--- src/rtl/uart_tx_feeder.sv ---
// Byte FIFO feeding a UART transmitter. A queued byte launches one edge after it is visible in IDLE with tx_busy low.
// Producer backpressure is full/overflow. A launch that never sees tx_busy rise is dropped after BUSY_WAIT cycles and flagged with launch_err.
module uart_tx_feeder #(
  parameter int DEPTH     = 16,
  parameter int DATA_W    = 8,
  parameter int BUSY_WAIT = 16
) (
  input  logic                     clk,
  input  logic                     rst_n,
  input  logic                     wr_en,
  input  logic [DATA_W-1:0]        wr_data,
  input  logic                     flush,
  output logic                     full,
  output logic                     empty,
  output logic [$clog2(DEPTH):0]   level,
  output logic                     overflow,
  output logic                     launch_err,
  output logic [DATA_W-1:0]        tx_data,
  output logic                     tx_transmit,
  input  logic                     tx_busy
);

  localparam int PW = $clog2(DEPTH);
  localparam int LW = PW + 1;
  localparam int CW = $clog2(BUSY_WAIT + 1);

  typedef enum logic [1:0] {
    S_IDLE,
    S_WAIT_HI,
    S_WAIT_LO
  } state_t;

  state_t            r_state;
  state_t            w_next_state;
  logic [DATA_W-1:0] r_mem [DEPTH];
  logic [PW-1:0]     r_wr_ptr;
  logic [PW-1:0]     r_rd_ptr;
  logic [LW-1:0]     r_level;
  logic [CW-1:0]     r_wait_cnt;
  logic              r_overflow;
  logic              r_launch_err;
  logic              r_tx_transmit;
  logic [DATA_W-1:0] r_tx_data;

  logic w_full;
  logic w_empty;
  logic w_wr_ok;
  logic w_pop;
  logic w_timeout;

  assign w_full  = (r_level == LW'(DEPTH));
  assign w_empty = (r_level == '0);

  // A pop in the same cycle never frees room for a write; full is judged on the registered level.
  assign w_wr_ok   = wr_en & ~w_full & ~flush;
  assign w_pop     = (r_state == S_IDLE) & ~w_empty & ~tx_busy & ~flush;
  assign w_timeout = (r_state == S_WAIT_HI) & ~tx_busy & (r_wait_cnt == CW'(BUSY_WAIT - 1));

  always_comb begin
    w_next_state = r_state;
    case (r_state)
      S_IDLE:    if (w_pop) w_next_state = S_WAIT_HI;
      S_WAIT_HI: begin
        if (tx_busy)        w_next_state = S_WAIT_LO;
        else if (w_timeout) w_next_state = S_IDLE;
      end
      S_WAIT_LO: if (!tx_busy) w_next_state = S_IDLE;
      default:   w_next_state = S_IDLE;
    endcase
  end

  always_ff @(posedge clk or negedge rst_n) begin
    if (!rst_n) begin
      r_state <= S_IDLE;
    end else begin
      r_state <= w_next_state;
    end
  end

  always_ff @(posedge clk) begin
    if (w_wr_ok) begin
      r_mem[r_wr_ptr] <= wr_data;
    end
  end

  always_ff @(posedge clk or negedge rst_n) begin
    if (!rst_n) begin
      r_wr_ptr <= '0;
      r_rd_ptr <= '0;
      r_level  <= '0;
    end else if (flush) begin
      r_wr_ptr <= '0;
      r_rd_ptr <= '0;
      r_level  <= '0;
    end else begin
      if (w_wr_ok) r_wr_ptr <= r_wr_ptr + PW'(1);
      if (w_pop)   r_rd_ptr <= r_rd_ptr + PW'(1);
      case ({w_wr_ok, w_pop})
        2'b10:   r_level <= r_level + LW'(1);
        2'b01:   r_level <= r_level - LW'(1);
        default: r_level <= r_level;
      endcase
    end
  end

  always_ff @(posedge clk or negedge rst_n) begin
    if (!rst_n) begin
      r_wait_cnt    <= '0;
      r_overflow    <= 1'b0;
      r_launch_err  <= 1'b0;
      r_tx_transmit <= 1'b0;
      r_tx_data     <= '0;
    end else begin
      r_overflow    <= wr_en & w_full & ~flush;
      r_launch_err  <= w_timeout;
      r_tx_transmit <= w_pop;
      if (w_pop) begin
        r_tx_data  <= r_mem[r_rd_ptr];
        r_wait_cnt <= '0;
      end else if ((r_state == S_WAIT_HI) && !tx_busy && !w_timeout) begin
        r_wait_cnt <= r_wait_cnt + CW'(1);
      end
    end
  end

  assign full        = w_full;
  assign empty       = w_empty;
  assign level       = r_level;
  assign overflow    = r_overflow;
  assign launch_err  = r_launch_err;
  assign tx_transmit = r_tx_transmit;
  assign tx_data     = r_tx_data;

endmodule

--- config.mk ---
export PLATFORM = asap7
export DESIGN_NAME = uart_tx_feeder
export DESIGN_NICKNAME = d
export VERILOG_FILES = /design/src/rtl/uart_tx_feeder.sv
export SDC_FILE = /design/constraint.sdc
export NUM_CORES = 1
export LEC_CHECK = 0
export BUFFER_PORTS_ARGS = -buffer_cell BUFx3_ASAP7_75t_R
export CORE_ASPECT_RATIO = 0.6
export CORE_MARGIN = 3
export CORE_UTILIZATION = 65
export CORNER = BC
export DETAILED_ROUTE_END_ITERATION = 6
export PLACE_DENSITY = 0.85
export SLEW_MARGIN = 30
export SYNTH_ARGS = -nofsm -noshare
export SYNTH_HDL_FRONTEND = slang
export SYNTH_SLANG_ARGS = --single-unit
--- constraint.sdc ---
# times in ps, capacitances in fF
create_clock -name clk -period 565 [get_ports clk]
set_clock_uncertainty 5 [all_clocks]
set_input_delay 28.25 -clock clk [delete_from_list [all_inputs] [get_ports clk]]
set_output_delay 28.25 -clock clk [all_outputs]
set_load 1 [all_outputs]
==> report_table.html, run 1 <==
<table>
<tr><th>Metric</th><th>Value</th></tr>
<tr><th colspan="2">Run status</th></tr>
<tr><td>Run status</td><td>finished, final reports clean</td></tr>
<tr><th colspan="2">Finish</th></tr>
<tr><td>Number of nets in the final layout</td><td>between 900 and 1000</td></tr>
<tr><td>Number of fill cells</td><td>just over 700</td></tr>
<tr><td>Most common library cell in the layout ignoring fill and taps</td><td>NAND2x1_ASAP7_75t_R</td></tr>
<tr><td>Utilization of the core after routing</td><td>73.17%</td></tr>
<tr><td>Seq. cell area</td><td>between 40 and 50 um2</td></tr>
<tr><td>Multi-input logic area</td><td>around 53 um2</td></tr>
<tr><td>Commonest non-fill, non-tap cells in the layout</td><td>134 x NAND2x1_ASAP7_75t_R, 128 x DFFHQNx1_ASAP7_75t_R, 95 x AO21x1_ASAP7_75t_R</td></tr>
<tr><td>Area grow syn2layout</td><td>7.748%</td></tr>
<tr><td>Post-layout instance count excluding filler cells</td><td>978</td></tr>
<tr><td>Fraction of final layout cells sized beyond drive strength 1</td><td>about 27%</td></tr>
<tr><td>Antenna cells</td><td>0</td></tr>
<tr><th colspan="2">Critical path</th></tr>
<tr><td>Type of the worst setup path</td><td>flop to flop</td></tr>
<tr><td>Top fanout value on the critical path</td><td>36</td></tr>
<tr><td>Kind of start point of the critical path</td><td>flop</td></tr>
<tr><td>Capturing element of the worst setup path</td><td>tx_data[3]</td></tr>
<tr><td>Slowest cell on crit path</td><td>DFFASRHQNx1_ASAP7_75t_R</td></tr>
<tr><td>Critical Path Source</td><td>r_rd_ptr[1]</td></tr>
<tr><td>Register-to-register path setup slack</td><td>roughly 220 ps</td></tr>
<tr><td>Crit-path max cell delay</td><td>113 ps</td></tr>
<tr><td>Worst path required time</td><td>618 ps</td></tr>
<tr><td>CP Buf/Inv Count</td><td>1</td></tr>
<tr><td>Sequence of cells on the critical path</td><td>INVx2 &gt; OA211x2 &gt; OR3x1 &gt; AO32x1 &gt; AO21x1</td></tr>
<tr><td>Arrival time of data at the critical path endpoint</td><td>around 400 ps</td></tr>
<tr><td>Instance count on the critical path</td><td>5</td></tr>
<tr><td>Type of destination of the critical path</td><td>flop</td></tr>
<tr><td>Launching point of the worst reg2reg path</td><td>r_rd_ptr[1]</td></tr>
<tr><td>RR Endpoint</td><td>tx_data[3]</td></tr>
<tr><td>Category of cells accounting for the largest share of critical-path delay</td><td>flip-flops</td></tr>
<tr><td>Worst reg2reg path depth</td><td>5</td></tr>
<tr><th colspan="2">Min path</th></tr>
<tr><td>Start point of the worst min-delay path</td><td>wr_data[7]</td></tr>
<tr><td>Classification of the worst-slack hold path</td><td>primary input to flop</td></tr>
<tr><th colspan="2">Timing</th></tr>
<tr><td>Tightest Pin Transition</td><td>between 150 and 200 ps</td></tr>
<tr><td>Final-report setup violation count</td><td>0</td></tr>
<tr><td>Count of final max-slew check failures</td><td>0</td></tr>
<tr><td>Number of failing hold endpoints at the final stage</td><td>0</td></tr>
<tr><td>Final hold slack</td><td>approximately 4.2 ps</td></tr>
<tr><td>Worst-case headroom to the max-slew limit</td><td>~45%</td></tr>
<tr><td>Peak Freq</td><td>between 2000 and 3000 MHz</td></tr>
<tr><td>Total negative slack for setup checks</td><td>0 ps</td></tr>
<tr><td>Post-layout minimum cycle time</td><td>around 340 ps</td></tr>
<tr><td>RSZ-0062 raised after global routing</td><td>no</td></tr>
<tr><td>Post-route fraction of the period consumed by the critical path</td><td>between 60% and 70%</td></tr>
<tr><th colspan="2">Die</th></tr>
<tr><td>Die Outline Area</td><td>369.2 um2</td></tr>
<tr><td>Starting utilization of the core area</td><td>between 60% and 70%</td></tr>
<tr><td>Number of I/O pins</td><td>31</td></tr>
<tr><td>Core box area</td><td>between 150 and 200 um2</td></tr>
<tr><td>Placement Rows</td><td>36</td></tr>
<tr><td>Die H</td><td>16.13 um</td></tr>
<tr><td>Die boundary width</td><td>between 20 and 25 um</td></tr>
<tr><th colspan="2">Global routing</th></tr>
<tr><td>Total congestion overflow after global routing</td><td>0</td></tr>
<tr><td>Via count of the first global-routing pass</td><td>~6800</td></tr>
<tr><td>Global-route wire length before repair</td><td>roughly 3.6 mm</td></tr>
<tr><td>Total routing resource utilization after global routing</td><td>about 7.5%</td></tr>
<tr><td>Maximum number of pins on one net before global-route repair</td><td>49</td></tr>
<tr><th colspan="2">Place</th></tr>
<tr><td>Routability Congestion</td><td>a little under 0.6</td></tr>
<tr><td>Count of port buffers added during placement</td><td>30</td></tr>
<tr><td>Post-DP HPWL</td><td>1.528 mm</td></tr>
<tr><td>Number of placed cells counting well taps</td><td>~900</td></tr>
<tr><th colspan="2">Detailed routing</th></tr>
<tr><td>Sum of routed wire segments on M2</td><td>887 um</td></tr>
<tr><td>Routed vias</td><td>7680</td></tr>
<tr><td>Via density per instance</td><td>around 7.9</td></tr>
<tr><td>M4 wirelength from detailed routing</td><td>about 360 um</td></tr>
<tr><td>Final ANT Viol Nets</td><td>0</td></tr>
<tr><td>Number of remaining DRC errors</td><td>0</td></tr>
<tr><td>Routed WL per cell</td><td>between 2 and 2.5 um</td></tr>
<tr><td>DRT Pass-1 Iters</td><td>4</td></tr>
<tr><td>M3 wirelength from detailed routing</td><td>1.043 mm</td></tr>
<tr><td>Total wire length after detailed routing</td><td>approximately 2.3 mm</td></tr>
<tr><td>Starting DRC count in detailed routing</td><td>171</td></tr>
<tr><th colspan="2">Clock network</th></tr>
<tr><td>Clk Tree Root Cell</td><td>BUFx4_ASAP7_75t_R</td></tr>
<tr><td>Clock Sink Count</td><td>159</td></tr>
<tr><td>Clock-pin slew reported for the worst setup and hold paths after clock tree synthesis</td><td>roughly 12 ps</td></tr>
<tr><td>TritonCTS clock tree</td><td>built</td></tr>
<tr><td>Number of H-tree branching levels</td><td>4</td></tr>
<tr><td>Post-CTS setup buffers</td><td>0</td></tr>
<tr><td>Total clock buffers created by CTS</td><td>17</td></tr>
<tr><td>Latest clock arrival within the worst-skew pair</td><td>around 65 ps</td></tr>
<tr><td>Quantity of gates resized following cts</td><td>0</td></tr>
<tr><td>Cts-stage hold buffer count</td><td>34</td></tr>
<tr><td>Clock Tree Buf Depth</td><td>2</td></tr>
<tr><th colspan="2">Yosys</th></tr>
<tr><td>Fraction of synthesized cell area taken by the top area cell type</td><td>~34%</td></tr>
<tr><td>Number of distinct library cell variants in the gate-level netlist after synthesis</td><td>37</td></tr>
<tr><td>Part of the Yosys area used for sequential elements</td><td>44.13%</td></tr>
<tr><td>Gate Count Post-Synth</td><td>about 840</td></tr>
<tr><td>Post-Syn Area</td><td>between 100 and 150 um2</td></tr>
<tr><td>#FFs+latches synth</td><td>approximately 160</td></tr>
<tr><td>Yosys synthesis warning count</td><td>1</td></tr>
<tr><td>Mean instance size in the synthesized netlist</td><td>0.1318 um2</td></tr>
<tr><td>Primary FF master, synth</td><td>DFFHQNx1_ASAP7_75t_R</td></tr>
<tr><td>Top cells by area in the synthesized netlist</td><td>DFFHQNx1_ASAP7_75t_R 34%, DFFASRHQNx1_ASAP7_75t_R 11%, NAND2x1_ASAP7_75t_R 11%</td></tr>
<tr><td>Synth area leader</td><td>DFFHQNx1_ASAP7_75t_R</td></tr>
<tr><td>Share of synthesized registers carrying an async set or reset</td><td>around 20%</td></tr>
<tr><th colspan="2">Power</th></tr>
<tr><td>Static Leak</td><td>between 70 and 80 nW</td></tr>
<tr><td>Total power per unit cell area</td><td>around 12000 nW/um2</td></tr>
<tr><td>Maximum vdd drop</td><td>4377 uV</td></tr>
<tr><td>Total design power</td><td>0.001447 W</td></tr>
<tr><th colspan="2">Job</th></tr>
<tr><td>Max-cap violations</td><td>0</td></tr>
</table>
-- registers in the layout (all words and copies together) (netlist names), 2 cells and up --
name	cells
r_wait_cnt	5
level	5
r_rd_ptr	4
tx_data	8
r_state	2
r_mem	128
r_wr_ptr	4
-- synthesized netlist by cell type, types with 20 or more instances --
cell type                  n
NAND2x1_ASAP7_75t_R      134
BUFx3_ASAP7_75t_R         25
BUFx2_ASAP7_75t_R         29
NOR2x1_ASAP7_75t_R        93
INVx1_ASAP7_75t_R         68
OA21x2_ASAP7_75t_R        44
DFFHQNx1_ASAP7_75t_R     128
OR3x1_ASAP7_75t_R         23
OA211x2_ASAP7_75t_R       43
DFFASRHQNx1_ASAP7_75t_R   31
AO21x1_ASAP7_75t_R        95
AND2x2_ASAP7_75t_R        20
-- worst min-delay path: cells and delay by family --
kind	cells	cell delay, ps
buf+inv	3	38
compound gates	1	16
-- final cells by class --
type | count | area share [%]
Clock buffer | 27 | 4.636
Clock inverter | 5 | 0.3285
Inverter | 72 | 2.677
Multi-Input combinational cell | 545 | 44.04
Sequential cell | 159 | 40.96
Tap cell | 72 | 1.752
Tie cell | 31 | 1.132
Timing Repair Buffer | 67 | 4.478
-- cells by family after synthesis --
| kind of cell | after synthesis | share of synthesized area [%] |
|---|---|---|
| flip-flops | 159 | 44.13 |
| AO/OA/AOI/OAI | 208 | 19.34 |
| XOR/XNOR | 7 | 1.023 |
| buffers and inverters | 139 | 8.378 |
| AND/OR/NAND/NOR | 328 | 26.72 |
| adder cells (fa/ha/maj) | 2 | 0.3671 |
| other | 1 | 0.03933 |
-- through the flow --
step,area [um2],setup slack (ps)
3_5_place_dp,111.4,224.5
4_1_cts,119.8,222.8
6_report,119.8,220.9
3_3_place_gp,111.4,229.3
5_1_grt,119.8,210.4
2_1_floorplan,112.5,268.5
-- worst min-delay path by stage --
stage              endpoint  slack, ps  depth (start not counted)
6_report        r_mem[0][7]          4                          4
5_1_grt        r_mem[14][1]          2                          4
4_1_cts         r_mem[9][3]          1                          4
3_5_place_dp     launch_err         34                          1
3_3_place_gp     launch_err         34                          1
2_1_floorplan    launch_err          6                          0
-- power by group --
group,internal (W),switching (W),leakage (nW)
Sequential,0.000523,0.0000604,20.4
Clock,0.000279,0.000169,5.57
Combinational,0.000231,0.000185,48.5
Total,0.00103,0.000414,74.5
-- metal layers --
metal | vias up | GRT usage, % | part of all wire, %
M7 | - | 0 | 0
M6 | 0 | 0 | 0
M5 | 0 | 1.498 | 1.5
M4 | 38 | 2.884 | 15
M3 | 584 | 13.46 | 45
M2 | 4177 | 18.60 | 38
M1 | 2881 | - | -
Power figures use the tool's default switching activity.
==> run 2: changes to the inputs <==
--- a/config.mk
+++ b/config.mk
@@ -8,10 +8,10 @@
 export BUFFER_PORTS_ARGS = -buffer_cell BUFx3_ASAP7_75t_R
 export CORE_ASPECT_RATIO = 0.6
 export CORE_MARGIN = 3
-export CORE_UTILIZATION = 65
+export CORE_UTILIZATION = 62
 export CORNER = BC
 export DETAILED_ROUTE_END_ITERATION = 6
-export PLACE_DENSITY = 0.85
+export PLACE_DENSITY = 0.82
 export SLEW_MARGIN = 30
 export SYNTH_ARGS = -nofsm -noshare
 export SYNTH_HDL_FRONTEND = slang
==> constraint.sdc (replaced) <==
# times in ps, capacitances in fF
create_clock -name clk -period 360 [get_ports clk]
set_clock_uncertainty 5 [all_clocks]
set_input_delay 18 -clock clk [delete_from_list [all_inputs] [get_ports clk]]
set_output_delay 18 -clock clk [all_outputs]
set_load 1 [all_outputs]
==> run 2 against run 1 <==
- sequential power grew 57%
- core utilization down 3.2 points
- clock power is 67% higher
- final cell count increased by 0.20%
- hold slack improved by 1.9 ps
- die area up 3.3%
==> report_table.html, run 2 (synthesized netlist as in run 1, its figures left out) <==
<table>
<tr><th>Metric</th><th>Value</th></tr>
<tr><th colspan="2">Detailed routing</th></tr>
<tr><td>Routed vias</td><td>roughly 7600</td></tr>
<tr><td>Final ANT Viol Nets</td><td>0</td></tr>
<tr><td>Routed WL per cell</td><td>between 2 and 2.5 um</td></tr>
<tr><td>Number of remaining DRC errors</td><td>0</td></tr>
<tr><td>Starting DRC count in detailed routing</td><td>around 210</td></tr>
<tr><td>Via density per instance</td><td>7.756</td></tr>
<tr><td>DRT Pass-1 Iters</td><td>4</td></tr>
<tr><td>Total wire length after detailed routing</td><td>around 2.3 mm</td></tr>
<tr><th colspan="2">Critical path</th></tr>
<tr><td>Worst reg2reg path depth</td><td>9</td></tr>
<tr><td>Register-to-register path setup slack</td><td>between 70 and 80 ps</td></tr>
<tr><td>Type of the worst setup path</td><td>flop to flop</td></tr>
<tr><td>RR Endpoint</td><td>level[3]</td></tr>
<tr><td>Worst path required time</td><td>405 ps</td></tr>
<tr><td>Kind of start point of the critical path</td><td>flop</td></tr>
<tr><td>Critical Path Source</td><td>level[0]</td></tr>
<tr><td>Arrival time of data at the critical path endpoint</td><td>between 300 and 400 ps</td></tr>
<tr><td>Launching point of the worst reg2reg path</td><td>level[0]</td></tr>
<tr><td>Type of destination of the critical path</td><td>flop</td></tr>
<tr><td>Top fanout value on the critical path</td><td>5</td></tr>
<tr><th colspan="2">Power</th></tr>
<tr><td>Total power per unit cell area</td><td>~19000 nW/um2</td></tr>
<tr><td>Proportion of power drawn by the clock network</td><td>between 30% and 40%</td></tr>
<tr><td>Switching component of the power</td><td>between 0.0006 and 0.0007 W</td></tr>
<tr><td>Share of power burned in registers</td><td>39.5%</td></tr>
<tr><td>Power share of the combinational group</td><td>roughly 28%</td></tr>
<tr><td>Maximum vdd drop</td><td>between 5000 and 6000 uV</td></tr>
<tr><td>Internal power</td><td>around 0.0017 W</td></tr>
<tr><td>Static Leak</td><td>75.41 nW</td></tr>
<tr><td>Switching share of power</td><td>roughly 28%</td></tr>
<tr><th colspan="2">Finish</th></tr>
<tr><td>Max reg flops</td><td>approximately 130</td></tr>
<tr><td>Commonest non-fill, non-tap cells in the layout</td><td>134 x NAND2x1_ASAP7_75t_R, 128 x DFFHQNx1_ASAP7_75t_R, 95 x AO21x1_ASAP7_75t_R</td></tr>
<tr><td>Number of nets in the final layout</td><td>908</td></tr>
<tr><td>Antenna cells</td><td>0</td></tr>
<tr><td>Final std cell area, no fill</td><td>around 120 um2</td></tr>
<tr><td>Most common library cell in the layout ignoring fill and taps</td><td>NAND2x1_ASAP7_75t_R</td></tr>
<tr><td>Area grow syn2layout</td><td>8.299%</td></tr>
<tr><td>Register with the most flip-flops</td><td>r_mem</td></tr>
<tr><td>Fraction of final layout cells sized beyond drive strength 1</td><td>a little over a quarter</td></tr>
<tr><th colspan="2">Timing</th></tr>
<tr><td>Post-route fraction of the period consumed by the critical path</td><td>~80%</td></tr>
<tr><td>Number of failing hold endpoints at the final stage</td><td>0</td></tr>
<tr><td>Count of final max-slew check failures</td><td>0</td></tr>
<tr><td>Worst-case headroom to the max-slew limit</td><td>between 30% and 40%</td></tr>
<tr><td>RSZ-0062 raised after global routing</td><td>no</td></tr>
<tr><td>Final-report setup violation count</td><td>0</td></tr>
<tr><td>Total negative slack for setup checks</td><td>0 ps</td></tr>
<tr><td>Tightest Pin Transition</td><td>~190 ps</td></tr>
<tr><td>Peak Freq</td><td>approximately 3500 MHz</td></tr>
<tr><td>Post-layout minimum cycle time</td><td>288.4 ps</td></tr>
<tr><th colspan="2">Die</th></tr>
<tr><td>Starting utilization of the core area</td><td>64.62%</td></tr>
<tr><td>Die Outline Area</td><td>between 300 and 400 um2</td></tr>
<tr><td>Number of I/O pins</td><td>31</td></tr>
<tr><td>Placement Rows</td><td>37</td></tr>
<tr><td>Core box area</td><td>172.1 um2</td></tr>
<tr><td>Die boundary width</td><td>approximately 23 um</td></tr>
<tr><td>Die H</td><td>approximately 16 um</td></tr>
<tr><th colspan="2">Global routing</th></tr>
<tr><td>Maximum number of pins on one net before global-route repair</td><td>70</td></tr>
<tr><td>Via count of the first global-routing pass</td><td>between 6000 and 7000</td></tr>
<tr><td>Total routing resource utilization after global routing</td><td>7.341%</td></tr>
<tr><td>Global-route wire length before repair</td><td>3.589 mm</td></tr>
<tr><td>Total congestion overflow after global routing</td><td>0</td></tr>
<tr><th colspan="2">Clock network</th></tr>
<tr><td>Clk Tree Root Cell</td><td>BUFx4_ASAP7_75t_R</td></tr>
<tr><td>Clock-pin slew reported for the worst setup and hold paths after clock tree synthesis</td><td>roughly 12 ps</td></tr>
<tr><td>Latest clock arrival within the worst-skew pair</td><td>between 60 and 70 ps</td></tr>
<tr><td>Total clock buffers created by CTS</td><td>17</td></tr>
<tr><td>Post-CTS setup buffers</td><td>0</td></tr>
<tr><td>Clock Tree Buf Depth</td><td>2</td></tr>
<tr><td>TritonCTS clock tree</td><td>built</td></tr>
<tr><td>Number of H-tree branching levels</td><td>4</td></tr>
<tr><td>Clock Sink Count</td><td>159</td></tr>
<tr><th colspan="2">Min path</th></tr>
<tr><td>Number of stages on the worst hold path</td><td>6</td></tr>
<tr><td>Worst Hold Endpoint</td><td>r_mem[13][3]</td></tr>
<tr><td>Classification of the worst-slack hold path</td><td>primary input to flop</td></tr>
<tr><td>Start point of the worst min-delay path</td><td>wr_data[3]</td></tr>
<tr><th colspan="2">Place</th></tr>
<tr><td>Post-DP HPWL</td><td>~1.6 mm</td></tr>
<tr><td>Count of port buffers added during placement</td><td>30</td></tr>
<tr><td>Routability Congestion</td><td>approximately 0.58</td></tr>
<tr><td>DP Area</td><td>roughly 110 um2</td></tr>
<tr><th colspan="2">Job</th></tr>
<tr><td>Max-cap violations</td><td>0</td></tr>
<tr><th colspan="2">Run status</th></tr>
<tr><td>Run status</td><td>finished, final reports clean</td></tr>
</table>
==> run 2: cell types whose count changed in the layout (fill, tap and decap cells not counted) <==
cell	previous run	this run
BUFx2_ASAP7_75t_R	36	32
BUFx4f_ASAP7_75t_R	2	4
BUFx24_ASAP7_75t_R	2	3
BUFx3_ASAP7_75t_R	33	35
INVx3_ASAP7_75t_R	4	2
BUFx6f_ASAP7_75t_R	0	1
==> run 2: metrics by stage <==
stage / std cells / total power, W / hold slack [ps] / utilization, % / setup WS (ps)
floorplan: 874 / 0.001471 / -3.904 / - / 63.52
global placement: 917 / 0.001564 / 23.02 / 64.95 / 81.39
detailed placement: 917 / 0.001576 / 23.11 / 64.95 / 74.55
CTS: 980 / 0.002317 / 4.068 / 69.98 / 73.22
global route: 980 / 0.002375 / 5.369 / 69.98 / 60.92
finish: 980 / 0.002317 / 6.132 / 69.98 / 71.58
==> run 2: worst max-delay path by stage <==
stage / slack (ps) / cells after the start / to
final: 72 / 9 / level[3]
after global routing: 61 / 9 / level[3]
after CTS: 73 / 9 / level[3]
after detailed placement: 75 / 9 / level[3]
after global placement: 81 / 9 / level[3]
after floorplan: 64 / 9 / level[3]
==> run 2: worst max-delay path, stage by stage, from the launching register on <==
cell                     delay, ps
DFFASRHQNx1_ASAP7_75t_R         59
AND5x2_ASAP7_75t_R              28
OR5x1_ASAP7_75t_R               36
OR2x2_ASAP7_75t_R               22
FAx1_ASAP7_75t_R                29
FAx1_ASAP7_75t_R                29
INVx1_ASAP7_75t_R               20
NOR2x1_ASAP7_75t_R              11
OA33x2_ASAP7_75t_R              28
OAI21x1_ASAP7_75t_R              6
==> run 2: metal layers <==
layer | global-route usage, % | routed length, um | share of wire (%)
M3 | 13.32 | 1039 | 45
M5 | 1.305 | 32 | 1.4
M7 | 0 | 0 | 0
M2 | 18.14 | 885 | 38
M6 | 0 | 0 | 0
M4 | 3.032 | 373 | 16
==> run 2: layout make-up <==
cell class              count  area (um2)
multi-input cells         545       52.77
fillers                   826       51.66
flip-flops and latches    159       49.08
clock buffers              29       6.153
repair buffers             67       5.468
inverters                  72       3.208
well taps                  74       2.158
tie cells                  31       1.356
clock inverters             3      0.2479
==> run 2: repair_timing <==
action | 4_1_cts | 5_1_grt
resized for setup | 0 | 0
hold endpoints to repair | 169 | 0
hold buffers | 31 | 0
==> run 2: power groups by stage <==
stage | Combinational [W] | Clock (W) | Sequential, W
finish | 0.000655 | 0.000747 | 0.000914
detailed placement | 0.000643 | 0 | 0.000933
global placement | 0.000634 | 0 | 0.000930
global route | 0.000686 | 0.000768 | 0.000920
floorplan | 0.000548 | 0 | 0.000923
CTS | 0.000655 | 0.000748 | 0.000914
==> run 3: changes to the inputs <==
==> constraint.sdc (replaced) <==
# times in ps, capacitances in fF
create_clock -name clk -period 280 [get_ports clk]
set_clock_uncertainty 5 [all_clocks]
set_input_delay 14 -clock clk [delete_from_list [all_inputs] [get_ports clk]]
set_output_delay 14 -clock clk [all_outputs]
set_load 1 [all_outputs]
==> run 3 against run 2 <==
- wire length is 3.1% higher
- die area did not move
- via count rose by 1.9%
- register-to-register slack got worse by 60 ps
- non-clock buffer count up 28
- design area rose by 1.4%
- first-iteration DRC count grew 44%
- fmax increased by 7.3%
- final cell count increased by 2.8%
- critical endpoint unchanged
- largest power group unchanged
==> report_table.html, run 3 (synthesized netlist as in run 1, its figures left out) <==
<table>
<tr><th>Metric</th><th>Value</th></tr>
<tr><th colspan="2">Finish</th></tr>
<tr><td>Post-layout instance count excluding filler cells</td><td>between 1000 and 1500</td></tr>
<tr><td>Number of nets in the final layout</td><td>roughly 940</td></tr>
<tr><td>Max reg flops</td><td>128</td></tr>
<tr><td>Fraction of final layout cells sized beyond drive strength 1</td><td>29.05%</td></tr>
<tr><td>Commonest non-fill, non-tap cells in the layout</td><td>134 x NAND2x1_ASAP7_75t_R, 128 x DFFHQNx1_ASAP7_75t_R, 95 x AO21x1_ASAP7_75t_R</td></tr>
<tr><td>Area grow syn2layout</td><td>9.860%</td></tr>
<tr><td>Antenna cells</td><td>0</td></tr>
<tr><td>Register with the most flip-flops</td><td>r_mem</td></tr>
<tr><td>Most common library cell in the layout ignoring fill and taps</td><td>NAND2x1_ASAP7_75t_R</td></tr>
<tr><td>Number of fill cells</td><td>just over 800</td></tr>
<tr><th colspan="2">Clock network</th></tr>
<tr><td>Total clock buffers created by CTS</td><td>17</td></tr>
<tr><td>Latest clock arrival within the worst-skew pair</td><td>~65 ps</td></tr>
<tr><td>TritonCTS clock tree</td><td>built</td></tr>
<tr><td>Clock-pin slew reported for the worst setup and hold paths after clock tree synthesis</td><td>between 10 and 15 ps</td></tr>
<tr><td>Clock Tree Buf Depth</td><td>2</td></tr>
<tr><td>Number of H-tree branching levels</td><td>4</td></tr>
<tr><td>Quantity of gates resized following cts</td><td>0</td></tr>
<tr><td>Clock Sink Count</td><td>about 160</td></tr>
<tr><td>Clk Tree Root Cell</td><td>BUFx4_ASAP7_75t_R</td></tr>
<tr><th colspan="2">Critical path</th></tr>
<tr><td>Top fanout value on the critical path</td><td>3</td></tr>
<tr><td>Worst path required time</td><td>~320 ps</td></tr>
<tr><td>Type of the worst setup path</td><td>flop to flop</td></tr>
<tr><td>Type of destination of the critical path</td><td>flop</td></tr>
<tr><td>Kind of start point of the critical path</td><td>flop</td></tr>
<tr><td>Arrival time of data at the critical path endpoint</td><td>between 300 and 400 ps</td></tr>
<tr><th colspan="2">Global routing</th></tr>
<tr><td>Total congestion overflow after global routing</td><td>0</td></tr>
<tr><td>Total routing resource utilization after global routing</td><td>~7.6%</td></tr>
<tr><td>Via count of the first global-routing pass</td><td>6980</td></tr>
<tr><td>Global-route wire length before repair</td><td>around 3.7 mm</td></tr>
<tr><td>Maximum number of pins on one net before global-route repair</td><td>70</td></tr>
<tr><th colspan="2">Timing</th></tr>
<tr><td>Count of final max-slew check failures</td><td>0</td></tr>
<tr><td>Post-route fraction of the period consumed by the critical path</td><td>roughly 96%</td></tr>
<tr><td>Peak Freq</td><td>about 3700 MHz</td></tr>
<tr><td>Setup ws final</td><td>around 11 ps</td></tr>
<tr><td>Post-layout minimum cycle time</td><td>268.8 ps</td></tr>
<tr><td>Final-report setup violation count</td><td>0</td></tr>
<tr><td>Number of failing hold endpoints at the final stage</td><td>0</td></tr>
<tr><td>RSZ-0062 raised after global routing</td><td>no</td></tr>
<tr><td>Worst-case headroom to the max-slew limit</td><td>60.63%</td></tr>
<tr><td>Tightest Pin Transition</td><td>around 130 ps</td></tr>
<tr><th colspan="2">Detailed routing</th></tr>
<tr><td>Total wire length after detailed routing</td><td>2.403 mm</td></tr>
<tr><td>Number of remaining DRC errors</td><td>0</td></tr>
<tr><td>Max Used Layer</td><td>M5</td></tr>
<tr><td>Starting DRC count in detailed routing</td><td>approximately 300</td></tr>
<tr><td>M4 wirelength from detailed routing</td><td>~430 um</td></tr>
<tr><td>Sum of routed wire segments on M2</td><td>approximately 860 um</td></tr>
<tr><td>M3 wirelength from detailed routing</td><td>about 1.1 mm</td></tr>
<tr><td>DRT Pass-1 Iters</td><td>4</td></tr>
<tr><td>Final ANT Viol Nets</td><td>0</td></tr>
<tr><td>Via density per instance</td><td>roughly 7.7</td></tr>
<tr><td>Routed vias</td><td>around 7700</td></tr>
<tr><td>Routed WL per cell</td><td>around 2.4 um</td></tr>
<tr><th colspan="2">Die</th></tr>
<tr><td>Die Outline Area</td><td>381.3 um2</td></tr>
<tr><td>Die H</td><td>16.37 um</td></tr>
<tr><td>Die boundary width</td><td>23.29 um</td></tr>
<tr><td>Number of I/O pins</td><td>31</td></tr>
<tr><td>Starting utilization of the core area</td><td>between 60 and 70%</td></tr>
<tr><td>Core box area</td><td>~170 um2</td></tr>
<tr><td>Placement Rows</td><td>37</td></tr>
<tr><th colspan="2">Power</th></tr>
<tr><td>Total power per unit cell area</td><td>between 20000 and 25000 nW/um2</td></tr>
<tr><td>Maximum vdd drop</td><td>roughly 8000 uV</td></tr>
<tr><td>Static Leak</td><td>about 80 nW</td></tr>
<tr><th colspan="2">Place</th></tr>
<tr><td>Post-DP HPWL</td><td>around 1.6 mm</td></tr>
<tr><td>Post-placement setup slack</td><td>-3.526 ps</td></tr>
<tr><td>Count of port buffers added during placement</td><td>30</td></tr>
<tr><td>Number of placed cells counting well taps</td><td>939</td></tr>
<tr><td>Routability Congestion</td><td>approximately 0.56</td></tr>
<tr><th colspan="2">Min path</th></tr>
<tr><td>Classification of the worst-slack hold path</td><td>primary input to flop</td></tr>
<tr><th colspan="2">Job</th></tr>
<tr><td>Max-cap violations</td><td>0</td></tr>
<tr><th colspan="2">Run status</th></tr>
<tr><td>Run status</td><td>finished, final reports clean</td></tr>
</table>
## run 3: changes by cell type in the layout (fill, tap and decap cells not counted)
cell	before	now
BUFx3_ASAP7_75t_R	35	59
BUFx2_ASAP7_75t_R	32	38
BUFx12_ASAP7_75t_R	4	2
AND4x1_ASAP7_75t_R	19	18
AND4x2_ASAP7_75t_R	0	1
BUFx24_ASAP7_75t_R	3	2
BUFx4f_ASAP7_75t_R	4	5
BUFx6f_ASAP7_75t_R	1	2
INVx3_ASAP7_75t_R	2	1
INVx5_ASAP7_75t_R	1	0
## run 3: worst max-delay path, cell delays in order (launching register included)
cell                     delay [ps]
DFFASRHQNx1_ASAP7_75t_R          46
BUFx3_ASAP7_75t_R                19
AND4x2_ASAP7_75t_R               28
AOI211x1_ASAP7_75t_R             16
OR2x2_ASAP7_75t_R                24
FAx1_ASAP7_75t_R                 26
FAx1_ASAP7_75t_R                 25
INVx1_ASAP7_75t_R                18
NOR2x1_ASAP7_75t_R               11
OA33x2_ASAP7_75t_R               28
OAI21x1_ASAP7_75t_R               6
## run 3: path summary, 6_finish.rpt
path	start	end	slack, ps	cells past startpoint
hold / removal	wr_data[1]	r_mem[15][1]	1	4
hold reg to reg	r_mem[7][2]	r_mem[7][2]	41	2
min in group asynchronous	rst_n	r_wait_cnt[3]	4	5
setup / recovery	level[1]	level[3]	11	10
setup reg to reg	level[1]	level[3]	11	10
max in group asynchronous	rst_n	r_wr_ptr[3]	230	5
## run 3: area by class of cell
type | instances | area, um2 | share of cell area [%]
clock inverter | 1 | 0.07290 | 0.05967
sequential | 159 | 49.08 | 40.17
clock buffer | 30 | 5.584 | 4.571
multi-input combinational | 545 | 52.78 | 43.20
tie | 31 | 1.356 | 1.110
tap | 74 | 2.158 | 1.766
inverter | 72 | 3.208 | 2.626
timing repair buffer | 95 | 7.932 | 6.492
## run 3: per-stage QoR
| step | utilization (%) | TNS [ps] | power (W) | hold slack (ps) | instance area (um2) |
|---|---|---|---|---|---|
| floorplan | - | -12.26 | 0.001893 | -7.904 | 112.5 |
| global placement | 66.11 | 0 | 0.002037 | 18.85 | 113.8 |
| detailed placement | 66.11 | -3.526 | 0.002053 | 19.30 | 113.8 |
| CTS | 70.91 | 0 | 0.002919 | 0.1488 | 122.0 |
| global route | 70.99 | 0 | 0.002997 | 0.7187 | 122.2 |
| finish | 70.99 | 0 | 0.002920 | 1.169 | 122.2 |
## run 3: where the power goes
part / internal [W] / switching, W / total (W)
registers: 0.00106 / 0.000113 / 0.00117
clock network: 0.000543 / 0.000323 / 0.000866
logic: 0.000495 / 0.000391 / 0.000886
## run 3: repair_timing
item / CTS / global route
endpoints found under the setup margin: 1 / 1
setup buffers: 3 / 0
pin swaps: 2 / 2
hold endpoints to repair: 177 / 2
hold buffers: 32 / 2
## run 3: per-layer routing
layer,global-route usage [%],vias up
M1,-,2936
M2,18.27,4153
M3,13.67,603
M4,3.653,53
M5,1.644,0
M6,0,0
M7,0,-
